## src/rtl/cpu_bus_pkg.sv

```systemverilog
// Shared types and constants for the CPU instruction-bus sequencer.
// The command word and default sizing live here so the sub-module and top agree.
package cpu_bus_pkg;

  localparam int unsigned DefInstrNumBit = 8;
  localparam int unsigned DefBusW        = 32;
  localparam int unsigned DefWpi         = 2;
  localparam int unsigned DefTmoW        = 16;

  // Data written to the all-ones address to start the CPU.
  localparam int unsigned CMD_DATA = 1;

  typedef enum logic [2:0] {
    StIdle,
    StFetch,
    StWrite,
    StCmd,
    StWaitIrq,
    StDone
  } seq_state_e;

endpackage

```

## src/rtl/cpu_irq_watchdog.sv

```systemverilog
// IRQ rising-edge detector and wait-cycle watchdog for the sequencer's IRQ wait.
// The edge register tracks the IRQ every cycle, so a level already high on entry is not an edge.
module cpu_irq_watchdog
  import cpu_bus_pkg::*;
#(
  parameter int unsigned TMO_W = DefTmoW
) (
  input  logic             clk,
  input  logic             rst_n,
  input  logic             clear_i,
  input  logic             run_i,
  input  logic             irq_i,
  input  logic [TMO_W-1:0] tmo_limit_i,
  output logic             irq_rise_o,
  output logic             expire_o
);

  localparam int unsigned CntW = TMO_W + 1;

  logic [TMO_W-1:0] cnt_q, cnt_d;
  logic             irq_prev_q;

  always_comb begin
    cnt_d = cnt_q;
    if (clear_i) begin
      cnt_d = '0;
    end else if (run_i) begin
      cnt_d = cnt_q + TMO_W'(1);
    end
  end

  assign irq_rise_o = irq_i & ~irq_prev_q;

  // Fires in the cycle whose increment would make the counter equal the limit.
  assign expire_o = run_i && (tmo_limit_i != '0) &&
                    ((CntW'(cnt_q) + CntW'(1)) == CntW'(tmo_limit_i));

  always_ff @(posedge clk or negedge rst_n) begin
    if (!rst_n) begin
      cnt_q      <= '0;
      irq_prev_q <= 1'b0;
    end else begin
      cnt_q      <= cnt_d;
      irq_prev_q <= irq_i;
    end
  end

endmodule

```

## src/rtl/cpu_bus_sequencer.sv

```systemverilog
// Streams a batch of instructions onto the CPU peripheral bus one word at a time,
// issues the start command, then waits for the CPU IRQ under an optional watchdog.
module cpu_bus_sequencer
  import cpu_bus_pkg::*;
#(
  parameter int unsigned INSTR_NUM_BIT = DefInstrNumBit,
  parameter int unsigned BUS_W         = DefBusW,
  parameter int unsigned WPI           = DefWpi,
  parameter int unsigned TMO_W         = DefTmoW
) (
  input  logic                     clk,
  input  logic                     rst_n,
  input  logic                     start_i,
  input  logic [INSTR_NUM_BIT-1:0] instr_count_i,
  input  logic [TMO_W-1:0]         tmo_limit_i,
  input  logic                     abort_i,
  input  logic                     instr_valid_i,
  output logic                     instr_ready_o,
  input  logic [WPI*BUS_W-1:0]     instr_data_i,
  output logic                     CPU_instruction_valid_o,
  output logic [INSTR_NUM_BIT:0]   CPU_instruction_addr_o,
  output logic [BUS_W-1:0]         CPU_instruction_data_o,
  input  logic                     CPU_instruction_irq_i,
  output logic                     busy_o,
  output logic                     done_o,
  output logic                     tmo_err_o,
  output logic                     cfg_err_o
);

  localparam int unsigned AddrW  = INSTR_NUM_BIT + 1;
  localparam int unsigned WordW  = (WPI > 1) ? $clog2(WPI) : 1;
  localparam int unsigned InstrW = WPI * BUS_W;

  seq_state_e               state_q, state_d;
  logic [INSTR_NUM_BIT-1:0] count_q, count_d;
  logic [INSTR_NUM_BIT-1:0] idx_q, idx_d;
  logic [WordW-1:0]         word_q, word_d;
  logic [InstrW-1:0]        instr_q, instr_d;
  logic                     valid_q, valid_d;
  logic [AddrW-1:0]         addr_q, addr_d;
  logic [BUS_W-1:0]         data_q, data_d;
  logic                     tmo_err_q, tmo_err_d;
  logic                     cfg_err_q, cfg_err_d;
  logic                     wd_clear, wd_run, irq_rise, wd_expire;

  cpu_irq_watchdog #(
    .TMO_W(TMO_W)
  ) u_watchdog (
    .clk        (clk),
    .rst_n      (rst_n),
    .clear_i    (wd_clear),
    .run_i      (wd_run),
    .irq_i      (CPU_instruction_irq_i),
    .tmo_limit_i(tmo_limit_i),
    .irq_rise_o (irq_rise),
    .expire_o   (wd_expire)
  );

  always_comb begin
    state_d   = state_q;
    count_d   = count_q;
    idx_d     = idx_q;
    word_d    = word_q;
    instr_d   = instr_q;
    valid_d   = 1'b0;
    addr_d    = '0;
    data_d    = '0;
    tmo_err_d = 1'b0;
    cfg_err_d = 1'b0;
    wd_clear  = 1'b0;
    wd_run    = 1'b0;

    case (state_q)
      StIdle: begin
        if (start_i) begin
          if (instr_count_i == '0) begin
            cfg_err_d = 1'b1;
          end else begin
            count_d = instr_count_i;
            idx_d   = '0;
            word_d  = '0;
            state_d = StFetch;
          end
        end
      end
      StFetch: begin
        if (instr_valid_i) begin
          instr_d = instr_data_i;
          word_d  = '0;
          state_d = StWrite;
        end
      end
      StWrite: begin
        valid_d = 1'b1;
        addr_d  = AddrW'(32'(idx_q) * WPI + 32'(word_q));
        data_d  = instr_q[32'(word_q) * BUS_W +: BUS_W];
        if (word_q == WordW'(WPI - 1)) begin
          word_d = '0;
          if ((AddrW'(idx_q) + AddrW'(1)) < AddrW'(count_q)) begin
            idx_d   = idx_q + INSTR_NUM_BIT'(1);
            state_d = StFetch;
          end else begin
            state_d = StCmd;
          end
        end else begin
          word_d = word_q + WordW'(1);
        end
      end
      StCmd: begin
        valid_d  = 1'b1;
        addr_d   = '1;
        data_d   = BUS_W'(CMD_DATA);
        wd_clear = 1'b1;
        state_d  = StWaitIrq;
      end
      StWaitIrq: begin
        wd_run = 1'b1;
        // An IRQ edge coinciding with expiry counts as completion.
        if (irq_rise) begin
          state_d = StDone;
        end else if (wd_expire) begin
          tmo_err_d = 1'b1;
          state_d   = StIdle;
        end
      end
      StDone: begin
        state_d = StIdle;
      end
      default: begin
        state_d = StIdle;
      end
    endcase

    // Abort overrides everything; a write already on the bus this cycle still completes.
    if (abort_i && (state_q != StIdle)) begin
      state_d   = StIdle;
      valid_d   = 1'b0;
      addr_d    = '0;
      data_d    = '0;
      tmo_err_d = 1'b0;
    end
  end

  always_ff @(posedge clk or negedge rst_n) begin
    if (!rst_n) begin
      state_q   <= StIdle;
      count_q   <= '0;
      idx_q     <= '0;
      word_q    <= '0;
      instr_q   <= '0;
      valid_q   <= 1'b0;
      addr_q    <= '0;
      data_q    <= '0;
      tmo_err_q <= 1'b0;
      cfg_err_q <= 1'b0;
    end else begin
      state_q   <= state_d;
      count_q   <= count_d;
      idx_q     <= idx_d;
      word_q    <= word_d;
      instr_q   <= instr_d;
      valid_q   <= valid_d;
      addr_q    <= addr_d;
      data_q    <= data_d;
      tmo_err_q <= tmo_err_d;
      cfg_err_q <= cfg_err_d;
    end
  end

  assign instr_ready_o           = (state_q == StFetch);
  assign CPU_instruction_valid_o = valid_q;
  assign CPU_instruction_addr_o  = addr_q;
  assign CPU_instruction_data_o  = data_q;
  assign busy_o                  = (state_q != StIdle);
  assign done_o                  = (state_q == StDone);
  assign tmo_err_o               = tmo_err_q;
  assign cfg_err_o               = cfg_err_q;

endmodule

```

## config.mk

```make
export PLATFORM = ihp-sg13g2
export DESIGN_NAME = cpu_bus_sequencer
export DESIGN_NICKNAME = d
export VERILOG_FILES = /design/src/rtl/cpu_bus_pkg.sv /design/src/rtl/cpu_irq_watchdog.sv /design/src/rtl/cpu_bus_sequencer.sv
export SDC_FILE = /design/constraint.sdc
export NUM_CORES = 1
export LEC_CHECK = 0
export BUFFER_PORTS_ARGS = -buffer_cell sg13g2_buf_4
export CAP_MARGIN = 20
export CORE_UTILIZATION = 60
export CTS_BUF_LIST = sg13g2_buf_4 sg13g2_buf_8
export DETAILED_ROUTE_END_ITERATION = 7
export GPL_ROUTABILITY_DRIVEN = 0
export PLACE_DENSITY_LB_ADDON = 0.15
export SLEW_MARGIN = 20
export SYNTH_ARGS = -nofsm -noshare
export SYNTH_HDL_FRONTEND = slang
export SYNTH_SLANG_ARGS = --single-unit
```

## constraint.sdc

```tcl
create_clock -name clk -period 3.1 [get_ports clk]
set_input_delay 0 -clock clk [delete_from_list [all_inputs] [get_ports clk]]
set_output_delay 0 -clock clk [all_outputs]
set_load 0.05 [all_outputs]
```

# Word level (Yosys, flattened, before mapping)
# Cells that the tools add are included.
[classes]
addsub = 6
n_lt_le_gt_ge = 1
n_eq_ne = 16
shift = 1
mux = 36
bitwise_logic = 3
reduce_logical = 16
[ops]
columns = ["operator", "n"]
rows = [
  ["$pmux 32 s2", 1],
  ["$shiftx 64x7->32", 1],
  ["$mux 16", 2],
  ["$mux 32", 1],
  ["$mux 8", 4],
  ["$mux 3", 7],
  ["$pmux 9 s2", 1],
  ["$add 16x1->17 const B", 1],
  ["$eq 17x16->1", 1],
  ["$add 16x1->16 const B", 1],
  ["$pmux 8 s2", 1],
  ["$reduce_bool 16->1", 1],
  ["$mux 1", 15],
  ["$pmux 3 s5", 1],
  ["$ne 2x2->1 const B", 5],
  ["$reduce_and 5->1", 2],
  ["$add 8x1->9 const B", 1],
  ["$add 9x1->9", 1],
  ["$lt 9x8->1", 1],
  ["$mux 9", 1],
  ["$ne 3x3->1 const B", 3],
  ["$add 8x1->8 const B", 1],
  ["$logic_not 8->1", 1],
  ["$eq 3x2->1 const B", 2],
  ["17 further kinds", 23],
]
[word_totals]
reg_bits = 145
out_inout_bits = 47
wordCells = 91

# Depth between registers and ports, before layout
# Gate-level depths: netlist (run 1).
[depth]
ltp_word = 8
mapped_depth = 12
mapped_depth_nobuf = 7

# Hierarchy
# A second synthesis (run 1) with hierarchy kept.
[unflattened]
cells_unflattened = 648
hier_area_um2 = 12682.2
[modules_own_cells]
columns = ["mod", "instances", "cells_per_inst", "area_each_um2", "seq_area_each_um2"]
rows = [
  ["cpu_bus_sequencer", 1, 492, 10354.5, 6270.6],
  ["cpu_irq_watchdog", 1, 156, 2327.8, 832.8],
]

# Worst setup path before layout (run 1)
# Ideal clock, no wire load.
[synth_timing]
kind = "flip-flop to flip-flop"
startpoint = "register state_q[0]"
endpoint = "register instr_q[0]"
t_arrival_ns = 1.719
required_time_ns = 2.978
setup_slack_ns = 1.260
path_stages_with_launch = 8
n_path_buf = 3
synth_period_minus_slack_ns = 1.840
path_cell_list = "dfrbpq_1 > buf_2 > inv_1 > nor3_1 > and2_1 > buf_1 > buf_1 > mux2_1"
[synth_via]
elab_chain_len = 2
[synth_rtl]
columns = ["item", "line_no", "source"]
rows = [
  ["from (decl)", "cpu_bus_sequencer.sv:34", "seq_state_e state_q, state_d;"],
  ["from (signal assigned)", "cpu_bus_sequencer.sv:146", "state_q <= StIdle;"],
  ["from (signal assigned)", "cpu_bus_sequencer.sv:157", "state_q <= state_d;"],
  ["$eq 3x1->1", "n/a", ""],
  ["net instr_ready_o", "cpu_bus_sequencer.sv:18", "output logic instr_ready_o,"],
  ["$reduce_and 2->1 (no line)", "n/a", ""],
  ["to (signal assigned)", "cpu_bus_sequencer.sv:161", "instr_q <= instr_d;"],
  ["to (decl)", "cpu_bus_sequencer.sv:38", "logic [InstrW-1:0] instr_q, instr_d;"],
]
# The timed path passes the listed nets, and every way through them passes these cells.
# A chain may end at the register's enable or synchronous reset.

# Worst setup path in the final report (run 1)
[layout_timing]
startpoint = "register u_watchdog.cnt_q[5]"
endpoint = "register state_q[0]"
[layout_via]
elab_chain_len = 5
[layout_rtl]
columns = ["item", "line_no", "source"]
rows = [
  ["from (decl)", "cpu_irq_watchdog.sv:20", "logic [TMO_W-1:0] cnt_q, cnt_d;"],
  ["from (signal assigned)", "cpu_irq_watchdog.sv:43", "cnt_q <= cnt_d;"],
  ["$add 16x1->17", "cpu_irq_watchdog.sv:36", "((CntW'(cnt_q) + CntW'(1)) == CntW'(tmo_limit_i));"],
  ["$eq 17x16->1", "cpu_irq_watchdog.sv:36", ""],
  ["$logic_and 1x1->1", "cpu_irq_watchdog.sv:35", "assign expire_o = run_i && (tmo_limit_i != '0) &&"],
  ["$ne 4x3->1 (no line)", "n/a", ""],
  ["$reduce_and 5->1 (no line)", "n/a", ""],
]
# No other way between the ends.

==> results of run 1 <==
-- report_power, final --
group          switching, mW  internal (mW)
registers              0.248           3.36
clock network          0.645           1.17
logic                  0.879          0.848
total                   1.77           5.38
-- flip-flops by register name, indices dropped and copies added (netlist names) --
register / flops
CPU_instruction_addr_o: 9
CPU_instruction_data_o: 32
CPU_instruction_valid_o: 1
cfg_err_o: 1
count_q: 8
idx_q: 8
instr_q: 64
state_q: 3
tmo_err_o: 1
u_watchdog.cnt_q: 16
u_watchdog.irq_prev_q: 1
word_q: 1
-- worst max-delay path, cell delays in order (launching register included) --
cell	delay (ps)
dfrbpq_1	250
nand3_1	310
nor4_2	420
mux2_2	270
a221oi_1	150
nand4_1	140
a221oi_1	250
mux2_1	210
-- cells in the final DEF (no fill, tap or decap), drive strengths merged, types with 7 or more instances in the layout --
cell type / instances
nand2: 37
a221oi: 8
a21oi: 69
dfrbpq: 145
nor4: 9
buf: 253
nand4: 8
nor3: 13
dlygate4sd3: 76
o21ai: 35
inv: 37
nor2b: 9
a21o: 15
and2: 42
nand2b: 21
xnor2: 7
mux2: 81
nand3: 19
nor2: 61
-- per-layer routing --
| metal | wire length, µm | vias to the layer above | GRT usage, % |
|---|---|---|---|
| Metal4 | 1700 | 0 | 0.861 |
| Metal1 | - | 3032 | - |
| Metal3 | 11400 | 276 | 16.1 |
| Metal2 | 16900 | 2928 | 34.7 |
| Metal5 | 0 | - | 0 |
-- kinds of logic after synthesis --
family,Yosys count,synth area share (%)
compound gates,128,9.79
xor+xnor,13,1.47
buf+inv,74,5.49
flops,145,55.2
mux,81,11.4
simple gates,242,16.7
-- stage by stage --
stage                     instance area [µm²]  setup WS, ps  instances  hold WS (ps)
after floorplan                         12900          1260        683          32.2
after global placement                  14800          1110        835          96.0
after detailed placement                14800          1010        835          98.5
after CTS                               17300           996        975          40.4
after global routing                    17300           810        975          40.2
final                                   17300           988        975          55.3
-- layout make-up --
cell class	count	area, µm²	share of cell area [%]
inverters	22	120	0.694
clock buffers	49	1160	6.69
multi-input cells	464	5070	29.4
repair buffers	280	3740	21.6
clock inverters	15	81.6	0.473
flip-flops and latches	145	7100	41.1
-- path summary, 6_finish.rpt --
kind	startpoint	to	slack (ps)	cells past startpoint
min	rst_n	CPU_instruction_data_o[8]$_DFF_PN0_	60	2
max	u_watchdog.cnt_q[5]$_DFFE_PN0P_	state_q[0]$_DFFE_PN0P_	990	7
max reg2reg	u_watchdog.cnt_q[5]$_DFFE_PN0P_	state_q[0]$_DFFE_PN0P_	990	7
max in group asynchronous	rst_n	instr_q[24]$_DFFE_PN0P_	2150	5
min reg2reg	count_q[1]$_DFFE_PN0P_	count_q[1]$_DFFE_PN0P_	310	1
min in group clk	tmo_limit_i[15]	tmo_err_o$_DFF_PN0_	100	5
==> results by group, run 1 <==
Yosys
  – Mapped Nets: around 780
  – Main synth FF type: dfrbpq_1
  – Syn_area_per_cell: around 19 µm²
  – Synth top area share: 55.2%
  – Cell area after synthesis: 12900 µm²
  – Yosys reg bits: 145
  – Synth unique cells: 34
  – Register area share after synthesis: between 50% and 60%
  – Post-synth top cells: dfrbpq_1 (145), mux2_1 (79), a21oi_1 (69), nor2_1 (61), and2_1 (42)
  – Largest area contributor in the netlist: dfrbpq_1
  – Most frequent cell after synthesis: dfrbpq_1
  – Post-Synthesis Cells: 683
  – YS warnings: 1
  – Synth top area cells: dfrbpq_1 (55%), mux2_1 (11%), a21oi_1 (4.9%), nor2_1 (3.4%), and2_1 (3.0%)

Die
  – Row count: 38
  – Initial Utilization: 61.4%
  – Core ar.: 21000 µm²
  – I/O Pins: 141
  – Die width: 182 µm
  – Die Y: around 180 µm
  – Die area: 32900 µm²
  – # Taps: 0

Timing
  – Final TNS setup: 0 ps
  – Final hold vios: 0
  – Fmax: between 0.4 and 0.5 GHz
  – Max-fanout violation count: 1
  – RSZ-0062 raised after global routing: false
  – Final critical-path share of the clock period: roughly two thirds
  – Final setup viols: 0
  – Worst clock skew: 15.2 ps
  – Worst rel slew slack: 84.4%
  – Slew Limit Fails: 0
  – Tmin final: roughly 2100 ps
  – Worst slew pin tran: 392 ps

Drt
  – Residual DRC: 0
  – DRT iter0 DRCs: 550
  – DR vias/cell: 6.40
  – Antenna viol nets, final: 0
  – TritonRoute pass-1 iters: 5
  – Via count: between 6000 and 7000
  – Wire per inst: 30.8 µm
  – Post-Route WL: between 30000 and 40000 µm

CTS
  – Cts hold-fix bufs: 76
  – CTS root buffer: buf_8
  – Postcts setup bufs: 0
  – Clock Path Buffers: 3
  – Worst-Skew Late Latency: around 310 ps
  – Worst-path clk slew: ~30 ps
  – Cts bufs inserted: 49
  – CTS tree: built
  – Clk sink count: 145
  – Clock H-tree levels: 5
  – Post-CTS sizing: 0

Final layout
  – Nets: 1056
  – Ant diodes: 0
  – Layout cell share with drive strength beyond 1: 20.0%
  – Fill cells: 690
  – Final core area utilization: 82.4%
  – Area Overhead vs Synth: 34.1%

Worst setup path
  – Crit end category: register
  – Critical path arrival: 2290 ps
  – Startpoint Class: register
  – Worst Path Required: 3280 ps
  – Crit path max fanout: 8
  – WS Path Type: reg -> reg

GRT
  – Total track usage: approximately an eighth
  – Number of global-route vias before repair: between 6000 and 7000
  – Initial antenna violation count: 0
  – Largest net degree at the start of global routing: 17
  – Global-route wire length before repair: 46200 µm
  – GRT overflow: 0

Pwr
  – Static Leak: 406 nW
  – Total Power: 7.15 mW
  – PD cells: 414 nW/µm²
  – VDD IR max: 3800 µV

Place
  – HPWL Detailed: 19600 µm
  – IO Port Bufs: 140

Run status
  – Failing checks: fanout limit
  – Status: complete, but fails checks

Run
  – Max-capacitance violation count: 0

Hold path
  – Worst Hold Class: in -> async
No activity file was read; power rests on OpenSTA's default activity.
==> inputs of run 2 (changes only) <==
CORE_UTILIZATION = 52   (was 60)
clock period = 1.9 ns   (was 3.1 ns; I/O delays follow)
==> results by group, run 2 (synthesized netlist as in run 1, its figures left out) <==
Run status
  – Status: complete, but fails checks (unchanged)
  – Failing checks: fanout limit (unchanged)

Place
  – HPWL Detailed: 19400 µm (was 19600 µm)
  – IO Port Bufs: 140 (unchanged)

Final layout
  – Layout cell share with drive strength beyond 1: 20.7% (was 20.0%)
  – Fill cells: 996 (was 690)
  – Largest Register: instr_q (unchanged)
  – Ant diodes: 0 (unchanged)
  – Commonest non-fill, non-tap cell in the layout: dfrbpq_1 (unchanged)
  – Area Overhead vs Synth: 34.8% (was 34.1%)
  – Max reg flops: 64 (unchanged)
  – Commonest cells after routing, fill and taps aside: dfrbpq_1 (145), buf_4 (141), mux2_1 (79) (was dfrbpq_1 (145), buf_4 (140), mux2_1 (79))
  – Nets: 1066 (was 1056)

Worst setup path
  – Slowest cell delay on critical path: 240 ps (was 420 ps)
  – Reg-to-reg slack, setup: 100 ps (was 990 ps)
  – Worst-case reg-to-reg path depth: 9 (was 7)
  – Cells along the critical path: nand4_1 > buf_2 > nor4_2 > buf_2 > mux2_2 > a221oi_1 > nand4_1 > a221oi_1 > mux2_1 (was nand3_1 > nor4_2 > mux2_2 > a221oi_1 > nand4_1 > a221oi_1 > mux2_1)
  – Worst Path Required: 2090 ps (was 3280 ps)
  – Worst Path Buf+Inv: 2 (was 0)
  – WS Path Type: reg -> reg (unchanged)
  – FF-to-FF End: state_q[1]$_DFFE_PN0P_ (was state_q[0]$_DFFE_PN0P_)
  – Slowest-stage cell, CP: dfrbpq_1 (was nor4_2)
  – Cell family with most CP delay: simple AND/OR/NAND/NOR gates (unchanged)
  – Critical path arrival: 1980 ps (was 2290 ps)
  – Startpoint Class: register (unchanged)
  – Crit end category: register (unchanged)
  – Reg-to-Reg Start: u_watchdog.cnt_q[1]$_DFFE_PN0P_ (was u_watchdog.cnt_q[5]$_DFFE_PN0P_)
  – Crit path max fanout: 8 (unchanged)

Timing
  – Worst clock skew: 6.50 ps (was 15.2 ps)
  – Final hold vios: 0 (unchanged)
  – Final critical-path share of the clock period: 94.5% (was 68.1%)
  – Final setup viols: 0 (unchanged)
  – Final TNS setup: 0 ps (unchanged)
  – Fmax: 0.557 GHz (was 0.473 GHz)
  – Worst rel slew slack: 87.9% (was 84.4%)
  – Worst slew pin tran: 303 ps (was 392 ps)
  – Slew Limit Fails: 0 (unchanged)
  – Max-fanout violation count: 1 (unchanged)
  – Tmin final: 1800 ps (was 2110 ps)

Drt
  – Wire per inst: 27.5 µm (was 30.8 µm)
  – DR vias/cell: 5.99 (was 6.40)
  – DRT iter0 DRCs: 293 (was 550)
  – Residual DRC: 0 (unchanged)
  – Antenna viol nets, final: 0 (unchanged)
  – TritonRoute pass-1 iters: 4 (was 5)
  – Post-Route WL: 27100 µm (was 30100 µm)
  – WL Metal2: 14700 µm (was 16900 µm)
  – Via count: 5901 (was 6236)
  – WL Metal4: 687 µm (was 1700 µm)
  – Routed wl Metal3: 11700 µm (was 11400 µm)

CTS
  – Worst-Skew Late Latency: 310 ps (about the same)
  – CTS root buffer: buf_8 (unchanged)
  – Worst-path clk slew: 30 ps (about the same)
  – Cts bufs inserted: 49 (unchanged)
  – Clock H-tree levels: 5 (unchanged)
  – Clock Path Buffers: 3 (unchanged)
  – Clk sink count: 145 (unchanged)
  – CTS tree: built (unchanged)

Pwr
  – PD cells: 663 nW/µm² (was 414 nW/µm²)
  – Static Leak: 602 nW (was 406 nW)
  – VDD IR max: 6880 µV (was 3800 µV)
  – Total Power: 11.5 mW (was 7.15 mW)

GRT
  – Initial antenna violation count: 0 (unchanged)
  – Largest net degree at the start of global routing: 17 (unchanged)
  – Total track usage: 9.99% (was 12.3%)
  – Number of global-route vias before repair: 6164 (was 6242)
  – GRT overflow: 0 (unchanged)
  – Global-route wire length before repair: 42400 µm (was 46200 µm)

Die
  – Die area: 37000 µm² (was 32900 µm²)
  – I/O Pins: 141 (unchanged)
  – Row count: 41 (was 38)
  – Initial Utilization: 52.9% (was 61.4%)
  – Die width: 192 µm (was 182 µm)
  – Die Y: 192 µm (was 182 µm)
  – Core ar.: 24300 µm² (was 21000 µm²)
  – # Taps: 0 (unchanged)

Hold path
  – Worst Hold Class: in -> async (unchanged)

Run
  – Max-capacitance violation count: 0 (unchanged)
run 2: cell types whose count changed in the layout (fill, tap and decap cells not counted), sizes merged:
cell,before,now
buf,253,263
run 2: cell type report:
| class | count | area, µm² | area share, % |
|---|---|---|---|
| timing repair buffer | 290 | 3830 | 22.1 |
| clock inverter | 15 | 81.6 | 0.470 |
| multi-input combinational | 464 | 5070 | 29.2 |
| sequential | 145 | 7100 | 40.9 |
| inverter | 22 | 120 | 0.690 |
| clock buffer | 49 | 1160 | 6.66 |
run 2: what timing repair did:
action                     4_1_cts  5_1_grt
resized for setup                0        1
hold endpoints to repair        80        0
setup buffers                    0        4
setup endpoints to repair        0        2
hold buffers                    76        0
run 2: power breakdown:
part,total [mW],internal [mW],switching (mW)
logic,2.76,1.40,1.36
clock network,2.89,1.91,0.977
registers,5.86,5.49,0.373
run 2: per-stage QoR:
stage	worst slack, ps	hold WS, ps	util, %	instances	area [µm²]
finish	104	66.5	71.4	985	17400
global route	-44.5	60.4	71.4	985	17400
CTS	2.51	57.4	71.2	981	17300
detailed placement	8.41	97.2	61.0	841	14800
global placement	96.7	96.3	61.0	841	14800
floorplan	59.8	32.2	-	683	12900
run 2: worst max path at each step:
stage	from	to	slack, ps	depth (start not counted)
after floorplan	state_q[0]$_DFFE_PN0P_	instr_q[0]$_DFFE_PN0P_	60	7
after global placement	u_watchdog.cnt_q[1]$_DFFE_PN0P_	state_q[1]$_DFFE_PN0P_	100	7
after global routing	u_watchdog.cnt_q[1]$_DFFE_PN0P_	state_q[0]$_DFFE_PN0P_	-40	9
after CTS	u_watchdog.cnt_q[5]$_DFFE_PN0P_	state_q[1]$_DFFE_PN0P_	3	7
final	u_watchdog.cnt_q[1]$_DFFE_PN0P_	state_q[1]$_DFFE_PN0P_	100	9
after detailed placement	u_watchdog.cnt_q[5]$_DFFE_PN0P_	state_q[0]$_DFFE_PN0P_	8	7
run 2: layer usage:
metal,track usage [%],vias up,part of all wire (%)
Metal5,0,-,0
Metal3,15.1,139,43
Metal4,0.0603,0,2.5
Metal1,-,3064,-
Metal2,25.9,2698,54
==> inputs of run 3 (changes only) <==
ABC_AREA = 1   (was unset)
CORE_UTILIZATION = 51   (was 52)
==> results by group, run 3 <==
Yosys
  – Post-Synthesis Cells: 596 (was 683)
  – Register area share after synthesis: 61.1% (was 55.2%)
  – Synth top area cells: dfrbpq_1 (61%), mux2_1 (10%), nand2_1 (3.8%), nor2_1 (3.7%), a22oi_1 (3.2%) (was dfrbpq_1 (55%), mux2_1 (11%), a21oi_1 (4.9%), nor2_1 (3.4%), and2_1 (3.0%))
  – Synth unique cells: 25 (was 34)
  – Main synth FF type: dfrbpq_1 (unchanged)
  – Cell area after synthesis: 11600 µm² (was 12900 µm²)
  – Most frequent cell after synthesis: dfrbpq_1 (unchanged)
  – Mapped Nets: 690 (was 777)
  – Yosys reg bits: 145 (unchanged)
  – Post-synth top cells: dfrbpq_1 (145), mux2_1 (67), nand2_1 (61), nor2_1 (59), inv_1 (47) (was dfrbpq_1 (145), mux2_1 (79), a21oi_1 (69), nor2_1 (61), and2_1 (42))
  – Syn_area_per_cell: 19.5 µm² (was 18.9 µm²)
  – YS warnings: 1 (unchanged)
  – Synth top area share: 61.1% (was 55.2%)
  – Largest area contributor in the netlist: dfrbpq_1 (unchanged)

Worst setup path
  – Slowest-stage cell, CP: dfrbpq_2 (was dfrbpq_1)
  – Most frequent CP cell: nand2_2
  – FF-to-FF End: state_q[0]$_DFFE_PN0P_ (was state_q[1]$_DFFE_PN0P_)
  – Critical path arrival: 2060 ps (was 1980 ps)
  – Crit end category: register (unchanged)
  – Worst-case reg-to-reg path depth: 18 (was 9)
  – Crit path max fanout: 4 (was 8)
  – WS Path Type: reg -> reg (unchanged)
  – Cells along the critical path: nand2_2 > nor3_2 > nand4_1 > nor3_2 > nand4_1 > buf_2 > nor2_2 > nand3_1 > nand2_2 > nand2_2 > nand2_2 > nand2_2 > nor2b_2 > nand2_2 > nand2_2 > nand2_2 > nand3_1 > nand2_1 (was nand4_1 > buf_2 > nor4_2 > buf_2 > mux2_2 > a221oi_1 > nand4_1 > a221oi_1 > mux2_1)
  – Startpoint Class: register (unchanged)
  – Slowest cell delay on critical path: 200 ps (was 240 ps)
  – Reg-to-reg slack, setup: 20 ps (was 100 ps)
  – Reg-to-Reg Start: u_watchdog.cnt_q[0]$_DFFE_PN0P_ (was u_watchdog.cnt_q[1]$_DFFE_PN0P_)
  – Worst Path Required: 2080 ps (was 2090 ps)

Timing
  – Worst clock skew: 5.86 ps (was 6.50 ps)
  – Final TNS setup: 0 ps (unchanged)
  – Fmax: 0.532 GHz (was 0.557 GHz)
  – Worst rel slew slack: 85.0% (was 87.9%)
  – Final hold vios: 0 (unchanged)
  – Final worst setup slack: 19.6 ps (was 104 ps)
  – Final setup viols: 0 (unchanged)
  – Slew Limit Fails: 0 (unchanged)
  – Max-fanout violation count: 1 (unchanged)
  – Worst slew pin tran: 377 ps (was 303 ps)
  – Final critical-path share of the clock period: 99.0% (was 94.5%)
  – Tmin final: 1880 ps (was 1800 ps)
  – RSZ-0062 raised after global routing: true

Place
  – IO Port Bufs: 140 (unchanged)
  – Pre-CTS WS: 15.5 ps (was 8.41 ps)
  – HPWL Detailed: 17400 µm (was 19400 µm)

GRT
  – Initial antenna violation count: 0 (unchanged)
  – Total track usage: 10.0% (was 9.99%)
  – Largest net degree at the start of global routing: 17 (unchanged)
  – GRT overflow: 0 (unchanged)
  – Number of global-route vias before repair: 5623 (was 6164)
  – Global-route wire length before repair: 39200 µm (was 42400 µm)

CTS
  – Clk sink count: 145 (unchanged)
  – Cts bufs inserted: 49 (unchanged)
  – Clock H-tree levels: 5 (unchanged)
  – CTS root buffer: buf_8 (unchanged)
  – Worst-Skew Late Latency: 300 ps (was 310 ps)
  – Clock Path Buffers: 3 (unchanged)
  – Worst-path clk slew: 30 ps (about the same)
  – CTS tree: built (unchanged)

Run status
  – Status: complete, but fails checks (unchanged)
  – Failing checks: fanout limit (unchanged)

Drt
  – Residual DRC: 0 (unchanged)
  – WL Metal2: 14600 µm (was 14700 µm)
  – Routed wl Metal3: 10300 µm (was 11700 µm)
  – Via count: 5399 (was 5901)
  – DRT iter0 DRCs: 266 (was 293)
  – TritonRoute pass-1 iters: 4 (unchanged)
  – Antenna viol nets, final: 0 (unchanged)
  – DR vias/cell: 5.78 (was 5.99)
  – Post-Route WL: 25600 µm (was 27100 µm)
  – WL Metal4: 748 µm (was 687 µm)
  – Wire per inst: 27.5 µm (about the same)

Die
  – # Taps: 0 (unchanged)
  – Die Y: 186 µm (was 192 µm)
  – Die area: 34600 µm² (was 37000 µm²)
  – Row count: 39 (was 41)
  – Core ar.: 22100 µm² (was 24300 µm²)
  – I/O Pins: 141 (unchanged)
  – Initial Utilization: 52.5% (was 52.9%)
  – Die width: 186 µm (was 192 µm)

Pwr
  – PD cells: 661 nW/µm² (was 663 nW/µm²)
  – Static Leak: 508 nW (was 602 nW)
  – VDD IR max: 7900 µV (was 6880 µV)

Final layout
  – Area of the multi-input gates: 4140 µm² (was 5070 µm²)
  – Max reg flops: 64 (unchanged)
  – Fill cells: 857 (was 996)
  – Layout cell share with drive strength beyond 1: 25.2% (was 20.7%)
  – FF/Latch Area: 7110 µm² (was 7100 µm²)
  – Area Overhead vs Synth: 43.5% (was 34.8%)
  – Commonest non-fill, non-tap cell in the layout: buf_4 (was dfrbpq_1)
  – Nets: 1015 (was 1066)
  – Largest Register: instr_q (unchanged)
  – Commonest cells after routing, fill and taps aside: buf_4 (143), dfrbpq_1 (142), dlygate4sd3_1 (78) (was dfrbpq_1 (145), buf_4 (141), mux2_1 (79))
  – Ant diodes: 0 (unchanged)

Hold path
  – Worst Hold Class: in -> reg (was in -> async)
  – Hold Startpoint: tmo_limit_i[14]
  – Hold endpoint: tmo_err_o$_DFF_PN0_
  – Hold path cells: 5

Run
  – Max-capacitance violation count: 0 (unchanged)
==> run 3: changes by cell type in the layout (fill, tap and decap cells not counted), moves of 10 or more <==
cell	change
a21o_1	-13
a21oi_1	-54
a22oi_1	+33
and2_1	-39
inv_1	+25
mux2_1	-12
nand2_1	+20
nand2_2	+16
nand2b_1	-13
nand3_1	+10
==> run 3: worst max-delay path by stage <==
stage | start | endpoint | slack [ps]
finish | u_watchdog.cnt_q[0]$_DFFE_PN0P_ | state_q[0]$_DFFE_PN0P_ | 20
global route | u_watchdog.cnt_q[1]$_DFFE_PN0P_ | state_q[0]$_DFFE_PN0P_ | -190
CTS | u_watchdog.cnt_q[1]$_DFFE_PN0P_ | tmo_err_o$_DFF_PN0_ | 9
detailed placement | u_watchdog.cnt_q[1]$_DFFE_PN0P_ | state_q[1]$_DFFE_PN0P_ | 20
global placement | u_watchdog.cnt_q[1]$_DFFE_PN0P_ | state_q[0]$_DFFE_PN0P_ | 90
floorplan | u_watchdog.cnt_q[0]$_DFFE_PN0P_ | state_q[0]$_DFFE_PN0P_ | 40
==> run 3: per-stage QoR <==
step | utilization [%] | area (µm²) | std cells | total power [mW] | hold slack [ps]
after global routing | 75.3 | 16700 | 934 | 11.5 | 26.5
after floorplan | - | 11600 | 596 | 7.18 | 32.2
final | 75.3 | 16700 | 934 | 11.0 | 14.2
after detailed placement | 63.1 | 14000 | 778 | 7.95 | 96.5
after CTS | 74.5 | 16500 | 921 | 11.0 | 4.11
after global placement | 63.1 | 14000 | 778 | 7.88 | 94.9
==> run 3: kinds of logic (layout without fill, tap and decap cells) <==
family	after synthesis	in the layout	share of synthesized area [%]
AO/OA/AOI/OAI	90	90	7.61
XOR/XNOR	19	19	2.37
buffers and inverters	71	409	3.84
flip-flops	145	145	61.1
multiplexers	67	67	10.5
AND/OR/NAND/NOR	204	204	14.6
==> run 3: power breakdown <==
| group | switching [mW] | internal, mW | total, mW |
|---|---|---|---|
| Clock | 0.986 | 1.91 | 2.89 |
| Combinational | 1.17 | 1.13 | 2.30 |
| Sequential | 0.350 | 5.49 | 5.84 |
==> run 3: layout make-up <==
class	count	area share, %
repair buffers	298	23.6
inverters	47	1.53
flip-flops and latches	145	42.6
clock buffers	49	6.93
multi-input cells	380	24.8
clock inverters	15	0.489
==> run 3: what timing repair did <==
action | in CTS | in global routing
hold buffers | 78 | 0
hold endpoints to repair | 80 | 0
setup buffers | 1 | 13
setup endpoints to repair | 2 | 12
gates resized for setup | 0 | 18
pin swaps | 1 | 12
==> run 3: critical path: cells and delay by family (launching register included) <==
| family | cells | cell delay (ps) |
|---|---|---|
| and+or+nand+nor | 17 | 1410 |
| buffers and inverters | 1 | 130 |
| DFF | 1 | 200 |
==> run 3: per-layer routing <==
| metal | part of all wire (%) | vias to the layer above | track usage [%] |
|---|---|---|---|
| Metal1 | - | 2813 | - |
| Metal5 | 0 | - | 0 |
| Metal3 | 40 | 112 | 14.3 |
| Metal4 | 2.9 | 2 | 0.0649 |
| Metal2 | 57 | 2472 | 27.1 |
